<file path="src/rtl/alu_pkg.sv">
// Shared definitions for the round-robin ALU scheduler: op-codes, FSM
// state encoding and a small one-hot helper for the two-requester ports.
package alu_pkg;

   // ALU op select. SUB and ADD each have an alias with bit 1 set, so
   // bit 2 selects the arithmetic group and bit 0 picks add over subtract.
   localparam logic [2:0] OP_AND     = 3'b000;
   localparam logic [2:0] OP_OR      = 3'b001;
   localparam logic [2:0] OP_XOR     = 3'b010;
   localparam logic [2:0] OP_NOT     = 3'b011;
   localparam logic [2:0] OP_SUB     = 3'b100;
   localparam logic [2:0] OP_ADD     = 3'b101;
   localparam logic [2:0] OP_SUB_ALT = 3'b110;
   localparam logic [2:0] OP_ADD_ALT = 3'b111;

   // Scheduler FSM encoding.
   localparam logic [1:0] S_IDLE = 2'd0;
   localparam logic [1:0] S_EXEC = 2'd1;
   localparam logic [1:0] S_RESP = 2'd2;

   typedef logic [1:0] req_vec_t;

   // Requester index to its bit in a two-wide handshake vector.
   function automatic req_vec_t onehot2(input logic idx);
      return idx ? 2'b10 : 2'b01;
   endfunction

endpackage

</file>
<file path="src/rtl/alu_rr_sched_alu4.sv">
// Purely combinational ALU datapath shared by both requesters.
// Arithmetic wraps modulo 2^WIDTH; carry and borrow are dropped.
module alu4
   import alu_pkg::*;
#(
   parameter int WIDTH = 4
) (
   input  logic [2:0]       op,
   input  logic [WIDTH-1:0] a,
   input  logic [WIDTH-1:0] b,
   output logic [WIDTH-1:0] y
);

   // Op decode; the NOT case ignores b entirely.
   always_comb begin
      y = '0;
      case (op)
         OP_AND:             y = a & b;
         OP_OR:              y = a | b;
         OP_XOR:             y = a ^ b;
         OP_NOT:             y = ~a;
         OP_SUB, OP_SUB_ALT: y = a - b;
         OP_ADD, OP_ADD_ALT: y = a + b;
         default:            y = '0;
      endcase
   end

endmodule

</file>
<file path="src/rtl/alu_rr_sched.sv">
// Round-robin scheduler sharing one ALU between two requesters.
// One operation in flight at a time: accept in IDLE, compute in EXEC,
// hold the result in RESP until the issuing requester takes it.
//
//   state  | meaning
//   -------+------------------------------------------------------------
//   S_IDLE | arbitrate; grant one valid requester, latch its operands
//   S_EXEC | latched operands drive the ALU; result registered into res
//   S_RESP | resp_valid[id] high with res on resp_data until resp_ready[id]
module alu_rr_sched
   import alu_pkg::*;
#(
   parameter int WIDTH = 4,
   parameter int CNT_W = 8
) (
   input  logic               clk,
   input  logic               rst_n,
   input  logic [1:0]         req_valid,
   output logic [1:0]         req_ready,
   input  logic [5:0]         req_op,
   input  logic [2*WIDTH-1:0] req_a,
   input  logic [2*WIDTH-1:0] req_b,
   output logic [1:0]         resp_valid,
   input  logic [1:0]         resp_ready,
   output logic [WIDTH-1:0]   resp_data,
   output logic               busy,
   output logic [CNT_W-1:0]   op_count
);

   logic [1:0]       state;
   logic [1:0]       state_nxt;
   logic             last_grant;
   logic             id;
   logic             g;
   logic             accept;
   logic             resp_done;
   logic [2:0]       op_r;
   logic [WIDTH-1:0] a_r;
   logic [WIDTH-1:0] b_r;
   logic [WIDTH-1:0] res;
   logic [WIDTH-1:0] alu_y;
   logic [CNT_W-1:0] cnt;

   // Grant pick: a lone requester wins; on a tie the one not served last wins.
   always_comb begin
      g = 1'b0;
      case (req_valid)
         2'b10:   g = 1'b1;
         2'b11:   g = ~last_grant;
         default: g = 1'b0;
      endcase
   end

   // Ready only in IDLE and only outside reset, so nothing is accepted
   // on the edge that clears the FSM.
   always_comb begin
      req_ready = 2'b00;
      if (rst_n && (state == S_IDLE) && (req_valid != 2'b00))
         req_ready = onehot2(g);
   end

   assign accept    = |(req_valid & req_ready);
   assign resp_done = (state == S_RESP) && resp_ready[id];

   // Response side is presented only while RESP holds a result.
   always_comb begin
      resp_valid = 2'b00;
      if (rst_n && (state == S_RESP))
         resp_valid = onehot2(id);
   end

   assign resp_data = res;
   assign busy      = (state != S_IDLE);
   assign op_count  = cnt;

   // Next-state logic for the three-phase operation cycle.
   always_comb begin
      state_nxt = state;
      case (state)
         S_IDLE:  if (accept)    state_nxt = S_EXEC;
         S_EXEC:                 state_nxt = S_RESP;
         S_RESP:  if (resp_done) state_nxt = S_IDLE;
         default:                state_nxt = S_IDLE;
      endcase
   end

   // State register; reset drops any in-flight operation.
   always_ff @(posedge clk) begin
      if (!rst_n) state <= S_IDLE;
      else        state <= state_nxt;
   end

   // Operand capture at the request handshake; held for the whole operation.
   always_ff @(posedge clk) begin
      if (!rst_n) begin
         op_r <= '0;
         a_r  <= '0;
         b_r  <= '0;
         id   <= 1'b0;
      end else if (accept) begin
         op_r <= g ? req_op[5:3] : req_op[2:0];
         a_r  <= g ? req_a[2*WIDTH-1:WIDTH] : req_a[WIDTH-1:0];
         b_r  <= g ? req_b[2*WIDTH-1:WIDTH] : req_b[WIDTH-1:0];
         id   <= g;
      end
   end

   alu4 #(
      .WIDTH (WIDTH)
   ) u_alu (
      .op (op_r),
      .a  (a_r),
      .b  (b_r),
      .y  (alu_y)
   );

   // Result register, loaded once per operation during EXEC.
   always_ff @(posedge clk) begin
      if (!rst_n)                res <= '0;
      else if (state == S_EXEC)  res <= alu_y;
   end

   // Round-robin history; updated only when a response is actually taken.
   // Reset value 1 lets requester 0 win the first tie.
   always_ff @(posedge clk) begin
      if (!rst_n)         last_grant <= 1'b1;
      else if (resp_done) last_grant <= id;
   end

   // Completed-response counter, free-running modulo 2^CNT_W.
   always_ff @(posedge clk) begin
      if (!rst_n)         cnt <= '0;
      else if (resp_done) cnt <= cnt + 1'b1;
   end

endmodule
</file>
<file path="config.mk">
export PLATFORM = asap7
export DESIGN_NAME = alu_rr_sched
export DESIGN_NICKNAME = d
export VERILOG_FILES = /design/src/rtl/alu_pkg.sv /design/src/rtl/alu_rr_sched_alu4.sv /design/src/rtl/alu_rr_sched.sv
export SDC_FILE = /design/constraint.sdc
export NUM_CORES = 1
export LEC_CHECK = 0
export CORE_MARGIN = 1.5
export CORE_UTILIZATION = 40
export CORNER = BC
export DETAILED_ROUTE_END_ITERATION = 10
export DONT_BUFFER_PORTS = 1
export PLACE_DENSITY = 0.61
export SLEW_MARGIN = 10
export SYNTH_ARGS = -nofsm -noshare
export SYNTH_HDL_FRONTEND = slang
export SYNTH_SLANG_ARGS = --single-unit
</file>
<file path="constraint.sdc">
# times in ps, capacitances in fF
create_clock -name clk -period 500 [get_ports clk]
set_clock_uncertainty 20 [all_clocks]
set_input_delay 50 -clock clk [delete_from_list [all_inputs] [get_ports clk]]
set_output_delay 50 -clock clk [all_outputs]
set_load 0.5 [all_outputs]
</file>
<file path="asap7_excerpts/config.mk">
# From asap7/config.mk (excerpt)
# The design's config.mk overrides what is set with ?=.
export DONT_USE_CELLS          = *x1p*_ASAP7* *xp*_ASAP7*
export DONT_USE_CELLS          += SDF* ICG*
export MIN_ROUTING_LAYER       ?= M2
export MIN_CLK_ROUTING_LAYER   ?= M4
export MAX_ROUTING_LAYER       ?= M7
</file>
<file path="asap7_excerpts/tech.lef">
# From asap7/lef/asap7_tech_1x_201209.lef (excerpt)
LAYER M1
  TYPE ROUTING ;
  DIRECTION VERTICAL ;
  PITCH 0.036 ;
  WIDTH 0.018 ;
END M1
LAYER M2
  TYPE ROUTING ;
  DIRECTION HORIZONTAL ;
  WIDTH 0.018 ;
  PITCH 0.045 0.036 ;
END M2
LAYER M3
  TYPE ROUTING ;
  DIRECTION VERTICAL ;
  PITCH 0.036 ;
  WIDTH 0.018 ;
END M3
LAYER M4
  TYPE ROUTING ;
  DIRECTION HORIZONTAL ;
  PITCH 0.048 ;
  WIDTH 0.024 ;
END M4
LAYER M5
  TYPE ROUTING ;
  DIRECTION VERTICAL ;
  PITCH 0.048 ;
  WIDTH 0.024 ;
END M5
LAYER M6
  TYPE ROUTING ;
  DIRECTION HORIZONTAL ;
  PITCH 0.064 ;
  WIDTH 0.032 ;
END M6
LAYER M7
  TYPE ROUTING ;
  DIRECTION VERTICAL ;
  PITCH 0.064 ;
  WIDTH 0.032 ;
  TYPE ROUTING ;
  DIRECTION VERTICAL ;
END M7
# From asap7/lef/asap7sc7p5t_28_R_1x_220121a.lef (excerpt)
SITE asap7sc7p5t
  CLASS CORE ;
  SIZE 0.054 BY 0.270 ;
END asap7sc7p5t
</file>
<file path="asap7_excerpts/setRC.tcl">
# From asap7/setRC.tcl (excerpt)
# Resistance in kohm and capacitance in fF, per um of wire. Final timing uses extracted values instead.
set_layer_rc -layer M2 -resistance 4.62311E-02 -capacitance 1.84542E-01
set_layer_rc -layer M3 -resistance 3.63251E-02 -capacitance 1.53955E-01
set_layer_rc -layer M4 -resistance 2.03083E-02 -capacitance 1.89434E-01
set_layer_rc -layer M5 -resistance 1.93005E-02 -capacitance 1.71593E-01
set_layer_rc -layer M6 -resistance 1.18619E-02 -capacitance 1.76146E-01
set_layer_rc -layer M7 -resistance 1.25311E-02 -capacitance 1.47030E-01
set_wire_rc -signal -resistance 3.23151E-02 -capacitance 1.73323E-01
set_wire_rc -clock -resistance 5.13971E-02 -capacitance 1.44549E-01
</file>
<file path="asap7_excerpts/cells.lib">
/* Parts of the Liberty data used for synthesis and timing (excerpt, values as in the source).
   Cells: for some kinds of gate, the type with the most total area after synthesis (run 1). It also
   covers part of the worst setup path after layout (run 1). Delay tables are given for some arcs of
   that path. Where several tables fit an arc's edges, the slowest sets its delay; tables that set
   no delay on this path are left out. All files have the units and conditions of the first.
   Everything else is left out. */
/* asap7/lib/NLDM/asap7sc7p5t_AO_RVT_FF_nldm_211120.lib.gz */
library (asap7sc7p5t_AO_RVT_FF_nldm_211120) {
  delay_model : table_lookup;
  capacitive_load_unit (1,ff);
  leakage_power_unit : "1pW";
  time_unit : "1ps";
  voltage_unit : "1V";
  nom_temperature : 0;
  nom_voltage : 0.77;
  operating_conditions (PVT_0P77V_0C) {
    process : 1;
    temperature : 0;
    voltage : 0.77;
  }
  lu_table_template (delay_template_7x7_x1) {
    variable_1 : input_net_transition;
    variable_2 : total_output_net_capacitance;
  }
  cell (AO21x1_ASAP7_75t_R) {
    area : 0.08748;
    leakage_power () {
      value : 82.0151;
    }
    pin (Y) {
      direction : output;
      function : "(A1 * A2) + (B)";
    }
    pin (A1) {
      direction : input;
      capacitance : 0.620008;
    }
    pin (A2) {
      direction : input;
      capacitance : 0.634173;
    }
    pin (B) {
      direction : input;
      capacitance : 0.634463;
    }
  }
  cell (AOI211x1_ASAP7_75t_R) {
    area : 0.17496;
    pin (Y) {
      direction : output;
      function : "(!A1 * !B * !C) + (!A2 * !B * !C)";
      timing () {
        related_pin : "B";
        timing_sense : negative_unate;
        timing_type : combinational;
        when : "(!A1 * A2 * !C)";
        cell_rise (delay_template_7x7_x1) {
          index_1 ("5, 10, 20, 40, 80, 160, 320");
          index_2 ("0.72, 1.44, 2.88, 5.76, 11.52, 23.04, 46.08");
          values ( \
            "9.34377, 12.1395, 17.6404, 28.5354, 50.2681, 93.6737, 180.503", \
            "10.4852, 13.2972, 18.8207, 29.7336, 51.4898, 94.9293, 181.749", \
            "12.3582, 15.5187, 21.1629, 32.1186, 53.8118, 97.3441, 184.162", \
            "15.0348, 18.7888, 25.3818, 36.9332, 58.7543, 102.183, 188.991", \
            "18.7279, 23.4425, 31.3286, 45.1184, 68.4211, 111.756, 198.486", \
            "24.017, 29.9978, 40.1711, 57.068, 84.7081, 131.072, 218.229", \
            "31.5209, 39.2544, 52.1239, 73.6015, 108.132, 162.845, 256.548" \
          );
        }
      }
    }
    pin (A1) {
      direction : input;
      capacitance : 0.91577;
    }
    pin (A2) {
      direction : input;
      capacitance : 0.997;
    }
    pin (B) {
      direction : input;
      capacitance : 0.975073;
    }
    pin (C) {
      direction : input;
      capacitance : 1.05968;
    }
  }
}
/* asap7/lib/NLDM/asap7sc7p5t_OA_RVT_FF_nldm_211120.lib.gz */
library (asap7sc7p5t_OA_RVT_FF_nldm_211120) {
  lu_table_template (delay_template_7x7_x1) {
    variable_1 : input_net_transition;
    variable_2 : total_output_net_capacitance;
  }
  cell (OA211x2_ASAP7_75t_R) {
    area : 0.11664;
    leakage_power () {
      value : 109.87;
    }
    pin (Y) {
      direction : output;
      function : "(A1 * B * C) + (A2 * B * C)";
      timing () {
        related_pin : "A2";
        timing_sense : positive_unate;
        timing_type : combinational;
        cell_fall (delay_template_7x7_x1) {
          index_1 ("5, 10, 20, 40, 80, 160, 320");
          index_2 ("1.44, 2.88, 5.76, 11.52, 23.04, 46.08, 92.16");
          values ( \
            "22.2619, 25.0591, 29.6048, 37.3094, 51.3001, 78.3218, 131.979", \
            "23.5575, 26.3436, 30.8953, 38.6125, 52.609, 79.6357, 133.335", \
            "26.6167, 29.4031, 33.9049, 41.622, 55.6125, 82.6471, 136.315", \
            "32.2548, 35.0184, 39.5436, 47.3294, 61.2242, 88.2751, 141.917", \
            "40.6716, 43.6046, 48.3554, 56.2732, 70.4795, 97.5142, 151.143", \
            "52.8442, 56.0481, 61.1071, 69.2472, 83.2346, 110.642, 164.012", \
            "70.808, 74.3536, 79.8881, 88.4913, 102.952, 129.892, 183.625" \
          );
        }
      }
    }
    pin (A1) {
      direction : input;
      capacitance : 0.541166;
    }
    pin (A2) {
      direction : input;
      capacitance : 0.570419;
    }
    pin (B) {
      direction : input;
      capacitance : 0.437017;
    }
    pin (C) {
      direction : input;
      capacitance : 0.447261;
    }
  }
}
/* asap7/lib/NLDM/asap7sc7p5t_SIMPLE_RVT_FF_nldm_211120.lib.gz */
library (asap7sc7p5t_SIMPLE_RVT_FF_nldm_250407) {
  lu_table_template (delay_template_7x7) {
    variable_1 : input_net_transition;
    variable_2 : total_output_net_capacitance;
  }
  cell (AND2x2_ASAP7_75t_R) {
    area : 0.08748;
    cell_leakage_power : 91.3895;
    leakage_power () {
      value : 91.3895;
    }
    pin (Y) {
      direction : output;
      function : "(A * B)";
    }
    pin (A) {
      direction : input;
      capacitance : 0.565527;
    }
    pin (B) {
      direction : input;
      capacitance : 0.577011;
    }
  }
  cell (NAND2x1_ASAP7_75t_R) {
    area : 0.08748;
    cell_leakage_power : 73.0228;
    leakage_power () {
      value : 73.0228;
    }
    pin (Y) {
      direction : output;
      function : "(!A) + (!B)";
    }
    pin (A) {
      direction : input;
      capacitance : 1.07898;
    }
    pin (B) {
      direction : input;
      capacitance : 1.08055;
    }
  }
  cell (XNOR2x2_ASAP7_75t_R) {
    area : 0.16038;
    pin (Y) {
      direction : output;
      function : "(A * B) + (!A * !B)";
      timing () {
        related_pin : "B";
        timing_sense : negative_unate;
        timing_type : combinational;
        when : "!A";
        cell_fall (delay_template_7x7) {
          index_1 ("5, 10, 20, 40, 80, 160, 320");
          index_2 ("1.44, 2.88, 5.76, 11.52, 23.04, 46.08, 92.16");
          values ( \
            "24.56, 27.1547, 31.4057, 38.8004, 52.5193, 79.3931, 132.907", \
            "25.7601, 28.3497, 32.6001, 39.9901, 53.7281, 80.5736, 134.113", \
            "27.6704, 30.2613, 34.5213, 41.9206, 55.6373, 82.525, 136.033", \
            "30.3133, 32.8804, 37.1038, 44.4967, 58.2212, 85.0833, 138.608", \
            "34.0129, 36.5606, 40.8017, 48.1692, 61.8567, 88.7215, 142.259", \
            "38.8308, 41.4018, 45.6585, 53.0398, 66.7461, 93.5975, 147.034", \
            "44.7823, 47.3656, 51.6344, 59.0338, 72.7726, 99.6366, 153.142" \
          );
        }
      }
    }
    pin (A) {
      direction : input;
      capacitance : 1.08224;
    }
    pin (B) {
      direction : input;
      capacitance : 1.01434;
    }
  }
}
/* asap7/lib/NLDM/asap7sc7p5t_SEQ_RVT_FF_nldm_220123.lib */
library (asap7sc7p5t_SEQ_RVT_FF_nldm_220123) {
  cell (DFFHQNx1_ASAP7_75t_R) {
    area : 0.2916;
    leakage_power () {
      value : 150.698;
    }
    pin (QN) {
      direction : output;
      function : "IQN";
    }
    pin (CLK) {
      direction : input;
      capacitance : 0.52201;
    }
    pin (D) {
      direction : input;
      capacitance : 0.62135;
    }
    ff (IQN,IQNN) {
      clocked_on : "CLK";
      next_state : "!D";
    }
  }
}
</file>
The excerpt's cells in the synthesized netlist (run 1).
Instances and area: DFFHQNx1 (count 27, total area 7.873 µm²); AND2x2 (count 26, total area 2.274 µm²); OA211x2 (count 14, total area 1.633 µm²); AO21x1 (count 17, total area 1.487 µm²); NAND2x1 (count 17, total area 1.487 µm²); XNOR2x2 (count 5, total area 0.802 µm²); AOI211x1 (count 4, total area 0.700 µm²); types not in the excerpt (19) (count 94, total area 8.296 µm²); total (count 204, total area 24.553 µm²).

Worst setup path after layout (run 1), arc by arc. With extracted wires. A load is pins plus wire; the timer also models wire resistance, so a delay can differ from the table's value at that load.

Kind: reg-to-reg. Clock arrival at the launching flip-flop: 37.2 ps.

Arcs: DFFHQNx1 (arc CLK -> QN, edges rise -> rise, input wire delay 0.0 ps, input transition 32.7 ps, fanout 14, output load 12.80 fF, arc delay 77.1 ps); OR2x2 (arc B -> Y, edges rise -> rise, input wire delay 0.8 ps, input transition 85.0 ps, fanout 2, output load 1.30 fF, arc delay 26.9 ps); AND2x2 (arc B -> Y, edges rise -> rise, input wire delay 0.1 ps, input transition 9.6 ps, fanout 1, output load 1.04 fF, arc delay 15.2 ps); XNOR2x2 (arc B -> Y, edges rise -> fall, input wire delay 0.1 ps, input transition 7.4 ps, fanout 1, output load 2.31 fF, arc delay 26.6 ps); FAx1 (arc B -> CON, edges fall -> rise, input wire delay 0.1 ps, input transition 11.0 ps, fanout 1, output load 1.12 fF, arc delay 18.8 ps); XOR2x2 (arc B -> Y, edges rise -> rise, input wire delay 0.1 ps, input transition 35.1 ps, fanout 1, output load 1.17 fF, arc delay 31.2 ps); XNOR2x2 (arc A -> Y, edges rise -> fall, input wire delay 0.1 ps, input transition 8.7 ps, fanout 1, output load 0.62 fF, arc delay 24.0 ps); OA211x2 (arc A2 -> Y, edges fall -> fall, input wire delay 0.0 ps, input transition 6.5 ps, fanout 1, output load 1.09 fF, arc delay 21.9 ps); AOI211x1 (arc B -> Y, edges fall -> rise, input wire delay 0.1 ps, input transition 10.2 ps, fanout 1, output load 0.66 fF, arc delay 10.3 ps).

Arrival time: 290.6 ps. Data required time: 508.9 ps. Path slack: 218.2 ps.

==> impl_metrics.json, run 1 <==
{
  "fin_setup_tns_ps": 0,
  "combPwrFrac": 0.301,
  "dpl_cell_area_um2": 25.2,
  "cts-root-buf": "BUFx2",
  "place.gp.congestion": 0.505,
  "die_w_um": 10.8,
  "fmax_mhz": 3550,
  "post_drt_wl_per_cell_um": 1.76,
  "slew-limit-headroom": 0.598,
  "cpMaxStageDelayCell": "DFFHQNx1",
  "ant_nets": 0,
  "initial_core_util": 0.418,
  "synth.yosys.warnings": 1,
  "grt_overflow_total": 0,
  "synthCells": 204,
  "cts_resized": 0,
  "synthToLayoutAreaGrowth_pct": 4.45,
  "end_kind": "flop",
  "clk_pin_slew_worst_paths_ps": 33,
  "vias": 1645,
  "tightest_slew_ps": 128,
  "setup.reg_to_reg.worst_slack_ps": 218,
  "crit_family": "XOR/XNOR gates",
  "drive_above_1_share": 0.333,
  "cts.htree.levels": 1,
  "whs_endpoint": "op_r[0]$_SDFFE_PN0P_",
  "critPathArrivalTime_ps": 291,
  "final.period_utilization": 0.564,
  "nets": 228,
  "p_per_area_nw_per_um2": 7560,
  "grt_start_max_net_pins": 23,
  "critPathMaxStageDelay_ps": 77,
  "status": "complete, no violations",
  "grt_pass1_wl_um": 750,
  "power.leakage_nw": 15.7,
  "ys_top_cells_by_area": "DFFHQNx1 (32%), AND2x2 (9.3%), OA211x2 (6.7%)",
  "synth_cell_types": 26,
  "layout.cells.non_filler": 254,
  "worstHoldPathType": "input port to flop",
  "drv_cap": 0,
  "fin_crit_ps": 282,
  "start_kind": "flop",
  "num_io_pins": 45,
  "syn_area_per_cell_um2": 0.120,
  "power_frac_seq": 0.518,
  "worstPathRequired_ps": 509,
  "grt_pass1_vias": 1541,
  "utilization": 0.436,
  "peakVddDrop_mv": 1.75,
  "holdWs_ps": 5.88,
  "clock_sinks": 27,
  "synth_area_um2": 24.6,
  "hold_start": "rst_n",
  "synth.yosys.seq_area_share": 0.321,
  "cts_tree": "built",
  "cts_buffers": 3,
  "ys_ff_latch": 27,
  "worstSetupPathDepth": 8,
  "drtIter0Drc": 24,
  "die_y_um": 10.8,
  "track_usage": 0.0473,
  "rsz0062_at_grt": "false",
  "drc": 0,
  "dr.pass1.iters": 2,
  "p_clk_frac": 0.182,
  "core_area_um2": 58.8,
  "r2r_end": "resp_data[2]$_SDFFE_PN0P_",
  "cp_common_cell": "XNOR2x2",
  "synth_top_cell_by_area": "DFFHQNx1",
  "hpwl_um": 347,
  "cp_max_fo": 14,
  "layout_common_cells": "DFFHQNx1 (27), AND2x2 (26), INVx1 (24), NAND2x1 (17), AO21x1 (17)",
  "clkLatencyLatePin_ps": 37,
  "worstRegToRegCells": 8,
  "cts_buffer_depth": 2,
  "intPower_uw": 135,
  "finalPower_uw": 194,
  "path_cells": "OR2x2, AND2x2, XNOR2x2, FAx1, XOR2x2, XNOR2x2, OA211x2, AOI211x1",
  "io_buffers": 0,
  "diodes": 0,
  "place_ws_ps": 221,
  "setup_viol": 0,
  "dp.cells": 248,
  "hold_depth": 1,
  "path_buf_inv": 0,
  "hold_viol": 0,
  "slew_violations": 0,
  "r2r_start": "op_r[0]$_SDFFE_PN0P_",
  "p_sw_uw": 58.4,
  "n_fill_cell": 310,
  "setup_ws_ps": 218,
  "die-area_um2": 117,
  "final_cell_area_um2": 25.6,
  "crit_type": "flop to flop",
  "wl_um": 448,
  "row_count": 28,
  "yosysTopAreaCellShare": 0.321,
  "layout_commonest_cell": "DFFHQNx1",
  "routed_via_density": 6.48,
  "p_sw_frac": 0.301,
  "syn-num-nets": 233
}
## metal layers
metal	vias to the layer above	routed length, µm	share of wire	global-route usage
M1	672	-	-	-
M2	862	196	0.44	0.113
M3	85	184	0.41	0.0775
M4	26	30	0.067	0.0150
M5	0	37	0.083	0.0281
M6	0	0	0	0
M7	-	0	0	0
## synthesized netlist by cell type
master,instances
AOI211x1,4
OA21x2,6
XOR2x2,3
XNOR2x2,5
XNOR2x1,2
AND3x1,11
INVx1,24
DFFHQNx1,27
OR4x1,2
AO21x1,17
AO32x1,2
AOI21x1,2
BUFx2,9
AND2x2,26
NOR2x1,4
FAx1,1
BUFx3,2
BUFx6f,1
OR2x2,3
OAI21x1,4
NAND2x1,17
AO221x1,2
OR5x1,3
MAJx2,3
OA211x2,14
OR3x1,10
## how the worst max path moves through the flow
stage | slack [ps] | end | from
final | 218 | resp_data[2]$_SDFFE_PN0P_ | op_r[0]$_SDFFE_PN0P_
after global routing | 211 | resp_data[2]$_SDFFE_PN0P_ | op_r[0]$_SDFFE_PN0P_
after CTS | 219 | resp_data[2]$_SDFFE_PN0P_ | op_r[0]$_SDFFE_PN0P_
after detailed placement | 221 | resp_data[2]$_SDFFE_PN0P_ | op_r[0]$_SDFFE_PN0P_
after global placement | 223 | resp_data[2]$_SDFFE_PN0P_ | op_r[0]$_SDFFE_PN0P_
after floorplan | 255 | resp_data[2]$_SDFFE_PN0P_ | op_r[2]$_SDFFE_PN0P_
## registers in the layout, summed over array words and instances, names as in the netlist
signal	count
op_count	8
resp_data	4
id	1
state	2
op_r	3
a_r	4
last_grant	1
b_r	4
## final cells by class
type	count	area, µm²	area share
repair buffers	2	0.146	0.00569
flip-flops and latches	27	7.87	0.307
clock buffers	4	0.292	0.0114
well taps	56	1.63	0.0637
multi-input cells	141	14.7	0.571
inverters	24	1.05	0.0409
## power groups by stage
stage | Combinational [mW] | Clock [mW] | Sequential, mW
floorplan | 0.0604 | 0 | 0.0995
global placement | 0.0577 | 0 | 0.103
detailed placement | 0.0577 | 0 | 0.104
CTS | 0.0588 | 0.0363 | 0.100
global route | 0.0615 | 0.0379 | 0.101
finish | 0.0583 | 0.0352 | 0.100
## timing repair
action,4_1_cts,5_1_grt
endpoints found under the setup margin,0,0
hold buffers,2,0
hold endpoints to repair,13,0
setup buffers,0,0
## cell families (layout without fill, tap and decap cells)
family / count (synthesis) / in the layout / synth area share
XOR/XNOR: 10 / 10 / 0.0665
AND/OR/NAND/NOR: 76 / 76 / 0.276
AO/OA/AOI/OAI: 51 / 51 / 0.230
flip-flops: 27 / 27 / 0.321
buffers and inverters: 36 / 30 / 0.0825
adder cells (fa/ha/maj): 4 / 4 / 0.0243
No activity file was read; power rests on OpenSTA's default activity.
==> run 2: changes to the inputs <==
--- a/config.mk
+++ b/config.mk
@@ -5,12 +5,13 @@
 export SDC_FILE = /design/constraint.sdc
 export NUM_CORES = 1
 export LEC_CHECK = 0
+export ABC_AREA = 1
 export CORE_MARGIN = 1.5
 export CORE_UTILIZATION = 40
 export CORNER = BC
 export DETAILED_ROUTE_END_ITERATION = 10
 export DONT_BUFFER_PORTS = 1
-export PLACE_DENSITY = 0.61
+export PLACE_DENSITY = 0.63
 export SLEW_MARGIN = 10
 export SYNTH_ARGS = -nofsm -noshare
 export SYNTH_HDL_FRONTEND = slang
==> constraint.sdc (replaced) <==
# times in ps, capacitances in fF
create_clock -name clk -period 250 [get_ports clk]
set_clock_uncertainty 20 [all_clocks]
set_input_delay 25 -clock clk [delete_from_list [all_inputs] [get_ports clk]]
set_output_delay 25 -clock clk [all_outputs]
set_load 0.5 [all_outputs]
==> run 2 against run 1 <==
  * Sequential power up 87%
  * Utilization up 4.2 points
  * Critical path depth up 1
  * Synthesized area up 4.3%
  * Die area up 3.1%
  * Synthesized cell count up 4.4%
  * Clock power up 100%
  * Flip-flop and latch count unchanged
==> impl_metrics.json, run 2 <==
{
  "status": "complete, no violations",
  "utilization": 0.478,
  "track_usage": 0.0500,
  "clock_sinks": 27,
  "postCtsSetupBuffers": 0,
  "drtIter0Drc": 33,
  "hold_viol": 0,
  "final.period_utilization": 0.933,
  "worstRegToRegCells": 9,
  "postCtsHoldBufs": 36,
  "wl_um": 500,
  "worstPathRequired_ps": 260,
  "ys_ff_latch": 27,
  "cts_buffers": 3,
  "cts_tree": "built",
  "layout_commonest_cell": "BUFx2",
  "vias": 1840,
  "synth.cells.most_frequent": "DFFHQNx1 (27), INVx1 (27), AND2x2 (20), AO21x1 (20), NOR2x1 (20)",
  "fin_crit_ps": 233,
  "crit_end": "resp_data[1]$_SDFFE_PN0P_",
  "critPathArrivalTime_ps": 243,
  "holdWs_ps": 1.13,
  "setup_viol": 0,
  "synth_area_um2": 25.6,
  "critPathMaxStageDelay_ps": 53,
  "setup.reg_to_reg.worst_slack_ps": 17,
  "cts-root-buf": "BUFx2",
  "grt_pass1_vias": 1718,
  "syn_area_per_cell_um2": 0.120,
  "post_drt_wl_per_cell_um": 1.62,
  "end_kind": "flop",
  "die_w_um": 11,
  "num_io_pins": 45,
  "path_cells": "NOR2x2, NAND2x1, OAI21x1, INVx1, FAx1, AO32x1, AOI21x1, NAND2x1, OA21x2",
  "routed_via_density": 5.95,
  "dr.pass1.iters": 2,
  "syn-num-nets": 242,
  "hpwl_um": 391,
  "cts.htree.levels": 1,
  "synth_cell_types": 35,
  "ys_top_cells_by_area": "DFFHQNx1 (31%), AND2x2 (6.8%), AO21x1 (6.8%)",
  "cp_max_fo": 6,
  "drv_cap": 0,
  "r2r_start": "op_r[0]$_SDFFE_PN0P_",
  "cp_common_cell": "NAND2x1",
  "slew_violations": 0,
  "place_ws_ps": 18.2,
  "synthArstFlopShare": 0,
  "cts_buffer_depth": 2,
  "synthCells": 213,
  "layout_common_cells": "BUFx2 (42), INVx1 (27), DFFHQNx1 (27)",
  "grt_overflow_total": 0,
  "core_area_um2": 62.2,
  "crit_type": "flop to flop",
  "drive_above_1_share": 0.394,
  "place.gp.congestion": 0.495,
  "start_kind": "flop",
  "power.leakage_nw": 17.9,
  "synthToLayoutAreaGrowth_pct": 16.1,
  "cts_resized": 0,
  "ant_nets": 0,
  "worstHoldPathType": "input port to flop",
  "initial_core_util": 0.412,
  "rsz0062_at_grt": "false",
  "ys.flop_type": "DFFHQNx1",
  "fin_setup_tns_ps": 0,
  "fmax_mhz": 4290,
  "grt_pass1_wl_um": 796,
  "synth_top_cell_by_area": "DFFHQNx1",
  "grt_start_max_net_pins": 22,
  "yosysTopAreaCellShare": 0.308,
  "slew-limit-headroom": 0.810,
  "p_per_area_nw_per_um2": 12700,
  "drc": 0,
  "die_y_um": 11,
  "diodes": 0,
  "clk_pin_slew_worst_paths_ps": 34,
  "nets": 281,
  "die-area_um2": 121,
  "row_count": 29,
  "cpMaxStageDelayCell": "DFFHQNx1",
  "crit_path_start": "op_r[0]$_SDFFE_PN0P_",
  "io_buffers": 0,
  "clkLatencyLatePin_ps": 38,
  "peakVddDrop_mv": 2.65,
  "synth.yosys.warnings": 1,
  "largest_register_ffs": 8,
  "finalPower_uw": 379,
  "tightest_slew_ps": 60.8,
  "synth.yosys.seq_area_share": 0.308,
  "r2r_end": "resp_data[1]$_SDFFE_PN0P_",
  "setup_ws_ps": 16.6
}
run 2: cell count changes after synthesis, sizes merged, moves of 7 or more:
cell   previous run  this run
NOR2              4        24
OR3              10         1
AOI21             2         9
INV              24        37
OA211            14         2
run 2: metrics by stage:
stage / cells / area [µm²]
global placement: 267 / 26.7
finish: 309 / 29.7
detailed placement: 267 / 26.7
CTS: 307 / 29.6
floorplan: 213 / 25.6
global route: 309 / 29.7
run 2: per-layer routing:
metal | routed length [µm] | track usage | vias up
M7 | 0 | 0 | -
M6 | 0 | 0 | 0
M5 | 34 | 0.0238 | 0
M4 | 48 | 0.0164 | 29
M3 | 212 | 0.0894 | 103
M2 | 205 | 0.116 | 934
M1 | - | - | 774
run 2: kinds of logic after synthesis:
family,synth area share
AND/OR/NAND/NOR,0.260
AO/OA/AOI/OAI,0.287
buffers and inverters,0.112
flip-flops,0.308
XOR/XNOR,0.0256
adder cells (fa/ha/maj),0.00797
run 2: report_power, final:
part	internal, mW	total (mW)	switching [mW]	leakage [nW]
Clock	0.0216	0.0711	0.0495	0.174
Sequential	0.176	0.187	0.0105	4.38
Combinational	0.0608	0.121	0.0600	13.3
Total	0.259	0.379	0.120	17.9
run 2: cell type report:
type / count / area, µm²
multi-input cells: 141 / 14.9
fillers: 326 / 32.4
well taps: 58 / 1.69
inverters: 37 / 1.88
flip-flops and latches: 27 / 7.87
repair buffers: 42 / 3.12
clock buffers: 4 / 0.292
run 2: worst max-delay path: cells and delay by family (launching register included):
kind | cells | cell delay (ps)
and+or+nand+nor | 3 | 44
AOI/OAI and AO/OA | 4 | 59
adders and majority gates | 1 | 35
DFF | 1 | 53
buffers and inverters | 1 | 13
run 2: worst min-delay path by stage:
| stage | start | to | slack, ps | cells after the start |
|---|---|---|---|---|
| detailed placement | rst_n | op_count[0]$_SDFFE_PN0P_ | 8 | 1 |
| floorplan | rst_n | resp_data[0]$_SDFFE_PN0P_ | 16 | 2 |
| global placement | rst_n | op_count[0]$_SDFFE_PN0P_ | 8 | 1 |
| finish | req_op[5] | op_r[2]$_SDFFE_PN0P_ | 1 | 4 |
| global route | req_op[5] | op_r[2]$_SDFFE_PN0P_ | 0.1 | 4 |
| CTS | req_op[0] | op_r[0]$_SDFFE_PN0P_ | 0.4 | 4 |
==> run 3: changes to the inputs <==
--- a/config.mk
+++ b/config.mk
@@ -7,11 +7,11 @@
 export LEC_CHECK = 0
 export ABC_AREA = 1
 export CORE_MARGIN = 1.5
-export CORE_UTILIZATION = 40
+export CORE_UTILIZATION = 25
 export CORNER = BC
 export DETAILED_ROUTE_END_ITERATION = 10
 export DONT_BUFFER_PORTS = 1
-export PLACE_DENSITY = 0.63
+export PLACE_DENSITY = 0.46
 export SLEW_MARGIN = 10
 export SYNTH_ARGS = -nofsm -noshare
 export SYNTH_HDL_FRONTEND = slang
==> run 3 against run 2 <==
  * Design area increased by 3.2%
  * Register-to-register slack got worse by 7 ps
  * Wire length increased by 14%
  * Global-route usage decreased by 1.0 points
  * Clock-buffer cell count unchanged
  * Utilization decreased by 17 points
  * First-iteration DRC count increased by 3.0%
  * Via count increased by 3.8%
  * Setup slack got worse by 6.7 ps
  * Non-clock buffer count increased by 2
  * Die area increased by 42%
==> impl_metrics.json, run 3 (synthesis gave the netlist of run 2 again) <==
{
  "row_count": 37,
  "power.leakage_nw": 18.4,
  "drtIter0Drc": 34,
  "clock_sinks": 27,
  "utilization": 0.304,
  "wl_m2_um": 229,
  "synthToLayoutAreaGrowth_pct": 19.9,
  "slew_violations": 0,
  "drv_cap": 0,
  "ant_nets": 0,
  "dpl_cell_area_um2": 27.0,
  "die_w_um": 13.1,
  "routed_via_density": 5.84,
  "grt_pass1_vias": 1882,
  "worstPathRequired_ps": 273,
  "worstHoldPathType": "input port to flop",
  "cp_max_fo": 13,
  "post_drt_wl_per_cell_um": 1.74,
  "wl_m3_um": 262,
  "dr.pass1.iters": 4,
  "io_buffers": 0,
  "largest_register_ffs": 8,
  "clk_pin_slew_worst_paths_ps": 37,
  "core_area_um2": 101,
  "grt_overflow_total": 0,
  "hpwl_um": 446,
  "p_per_area_nw_per_um2": 14200,
  "grt_pass1_wl_um": 902,
  "dp.cells": 282,
  "crit_type": "flop to flop",
  "critPathArrivalTime_ps": 263,
  "start_kind": "flop",
  "setup_ws_ps": 9.95,
  "postCtsSetupBuffers": 0,
  "r2r_end": "b_r[2]$_SDFFE_PN0P_",
  "rsz0062_at_grt": "false",
  "clkLatencyLatePin_ps": 40,
  "cts_buffer_depth": 2,
  "finalPower_uw": 437,
  "nets": 283,
  "die-area_um2": 172,
  "layout_commonest_cell": "BUFx2",
  "hold_viol": 0,
  "cts.htree.levels": 1,
  "drive_above_1_share": 0.399,
  "crit_end": "b_r[2]$_SDFFE_PN0P_",
  "slew-limit-headroom": 0.798,
  "num_io_pins": 45,
  "setup.reg_to_reg.worst_slack_ps": 10,
  "crit_path_start": "state[1]$_SDFFE_PN0P_",
  "fin_crit_ps": 240,
  "final_cell_area_um2": 30.7,
  "track_usage": 0.0399,
  "worstRegToRegCells": 8,
  "cts-root-buf": "BUFx2",
  "diodes": 0,
  "place.gp.congestion": 0.499,
  "status": "complete, no violations",
  "m4_length_um": 38,
  "die_y_um": 13.1,
  "fin_setup_tns_ps": 0,
  "setup_viol": 0,
  "drc": 0,
  "layout_common_cells": "BUFx2 (44), INVx1 (27), DFFHQNx1 (27)",
  "vias": 1910,
  "layout.cells.non_filler": 327,
  "final.period_utilization": 0.960,
  "wl_um": 568,
  "place_ws_ps": 17.5,
  "peakVddDrop_mv": 4.22,
  "tightest_slew_ps": 64.5,
  "cts_buffers": 3,
  "fmax_mhz": 4170,
  "holdWs_ps": 1.98,
  "grt_start_max_net_pins": 22,
  "r2r_start": "state[1]$_SDFFE_PN0P_",
  "cts_tree": "built",
  "initial_core_util": 0.254,
  "end_kind": "flop"
}
## run 3: report_power, final
| group | leakage [nW] | switching, mW | internal (mW) |
|---|---|---|---|
| logic | 13.4 | 0.0617 | 0.0617 |
| clock network | 0.587 | 0.0563 | 0.0702 |
| registers | 4.38 | 0.0106 | 0.176 |
| total | 18.4 | 0.129 | 0.308 |
## run 3: final cells by class
| type | instances | area (µm²) |
|---|---|---|
| Inverter | 37 | 1.88 |
| Multi-Input combinational cell | 141 | 14.9 |
| Tap cell | 74 | 2.16 |
| Clock buffer | 4 | 0.656 |
| Fill cell | 527 | 70.2 |
| Sequential cell | 27 | 7.87 |
| Timing Repair Buffer | 44 | 3.25 |
## run 3: per-layer routing
metal,GRT usage,share of wire,vias to the layer above
M7,0,0,-
M3,0.0792,0.46,87
M2,0.0844,0.40,1011
M1,-,-,779
M5,0.0199,0.065,0
M6,0,0,0
M4,0.0108,0.067,33
## run 3: repair_timing
item                                   CTS  global route
hold buffers                            41             0
endpoints found under the hold margin   27             0
resized for setup                        0             0
## run 3: how the worst min path moves through the flow
stage	depth (start not counted)	slack, ps	from	to
6_report	5	2	resp_ready[0]	op_count[1]$_SDFFE_PN0P_
5_1_grt	4	1	req_b[3]	b_r[3]$_SDFFE_PN0P_
4_1_cts	5	0.6	resp_ready[0]	op_count[1]$_SDFFE_PN0P_
3_5_place_dp	1	9	rst_n	op_count[0]$_SDFFE_PN0P_
3_3_place_gp	1	9	rst_n	op_count[0]$_SDFFE_PN0P_
2_1_floorplan	2	16	rst_n	resp_data[0]$_SDFFE_PN0P_
## run 3: critical path: stages, from the launching register on
cell      delay, ps
DFFHQNx1         54
NAND2x2          19
NOR2x2           27
AND2x2           36
AO22x1           25
AO21x1           16
BUFx2            13
AND2x2           14
BUFx2            13
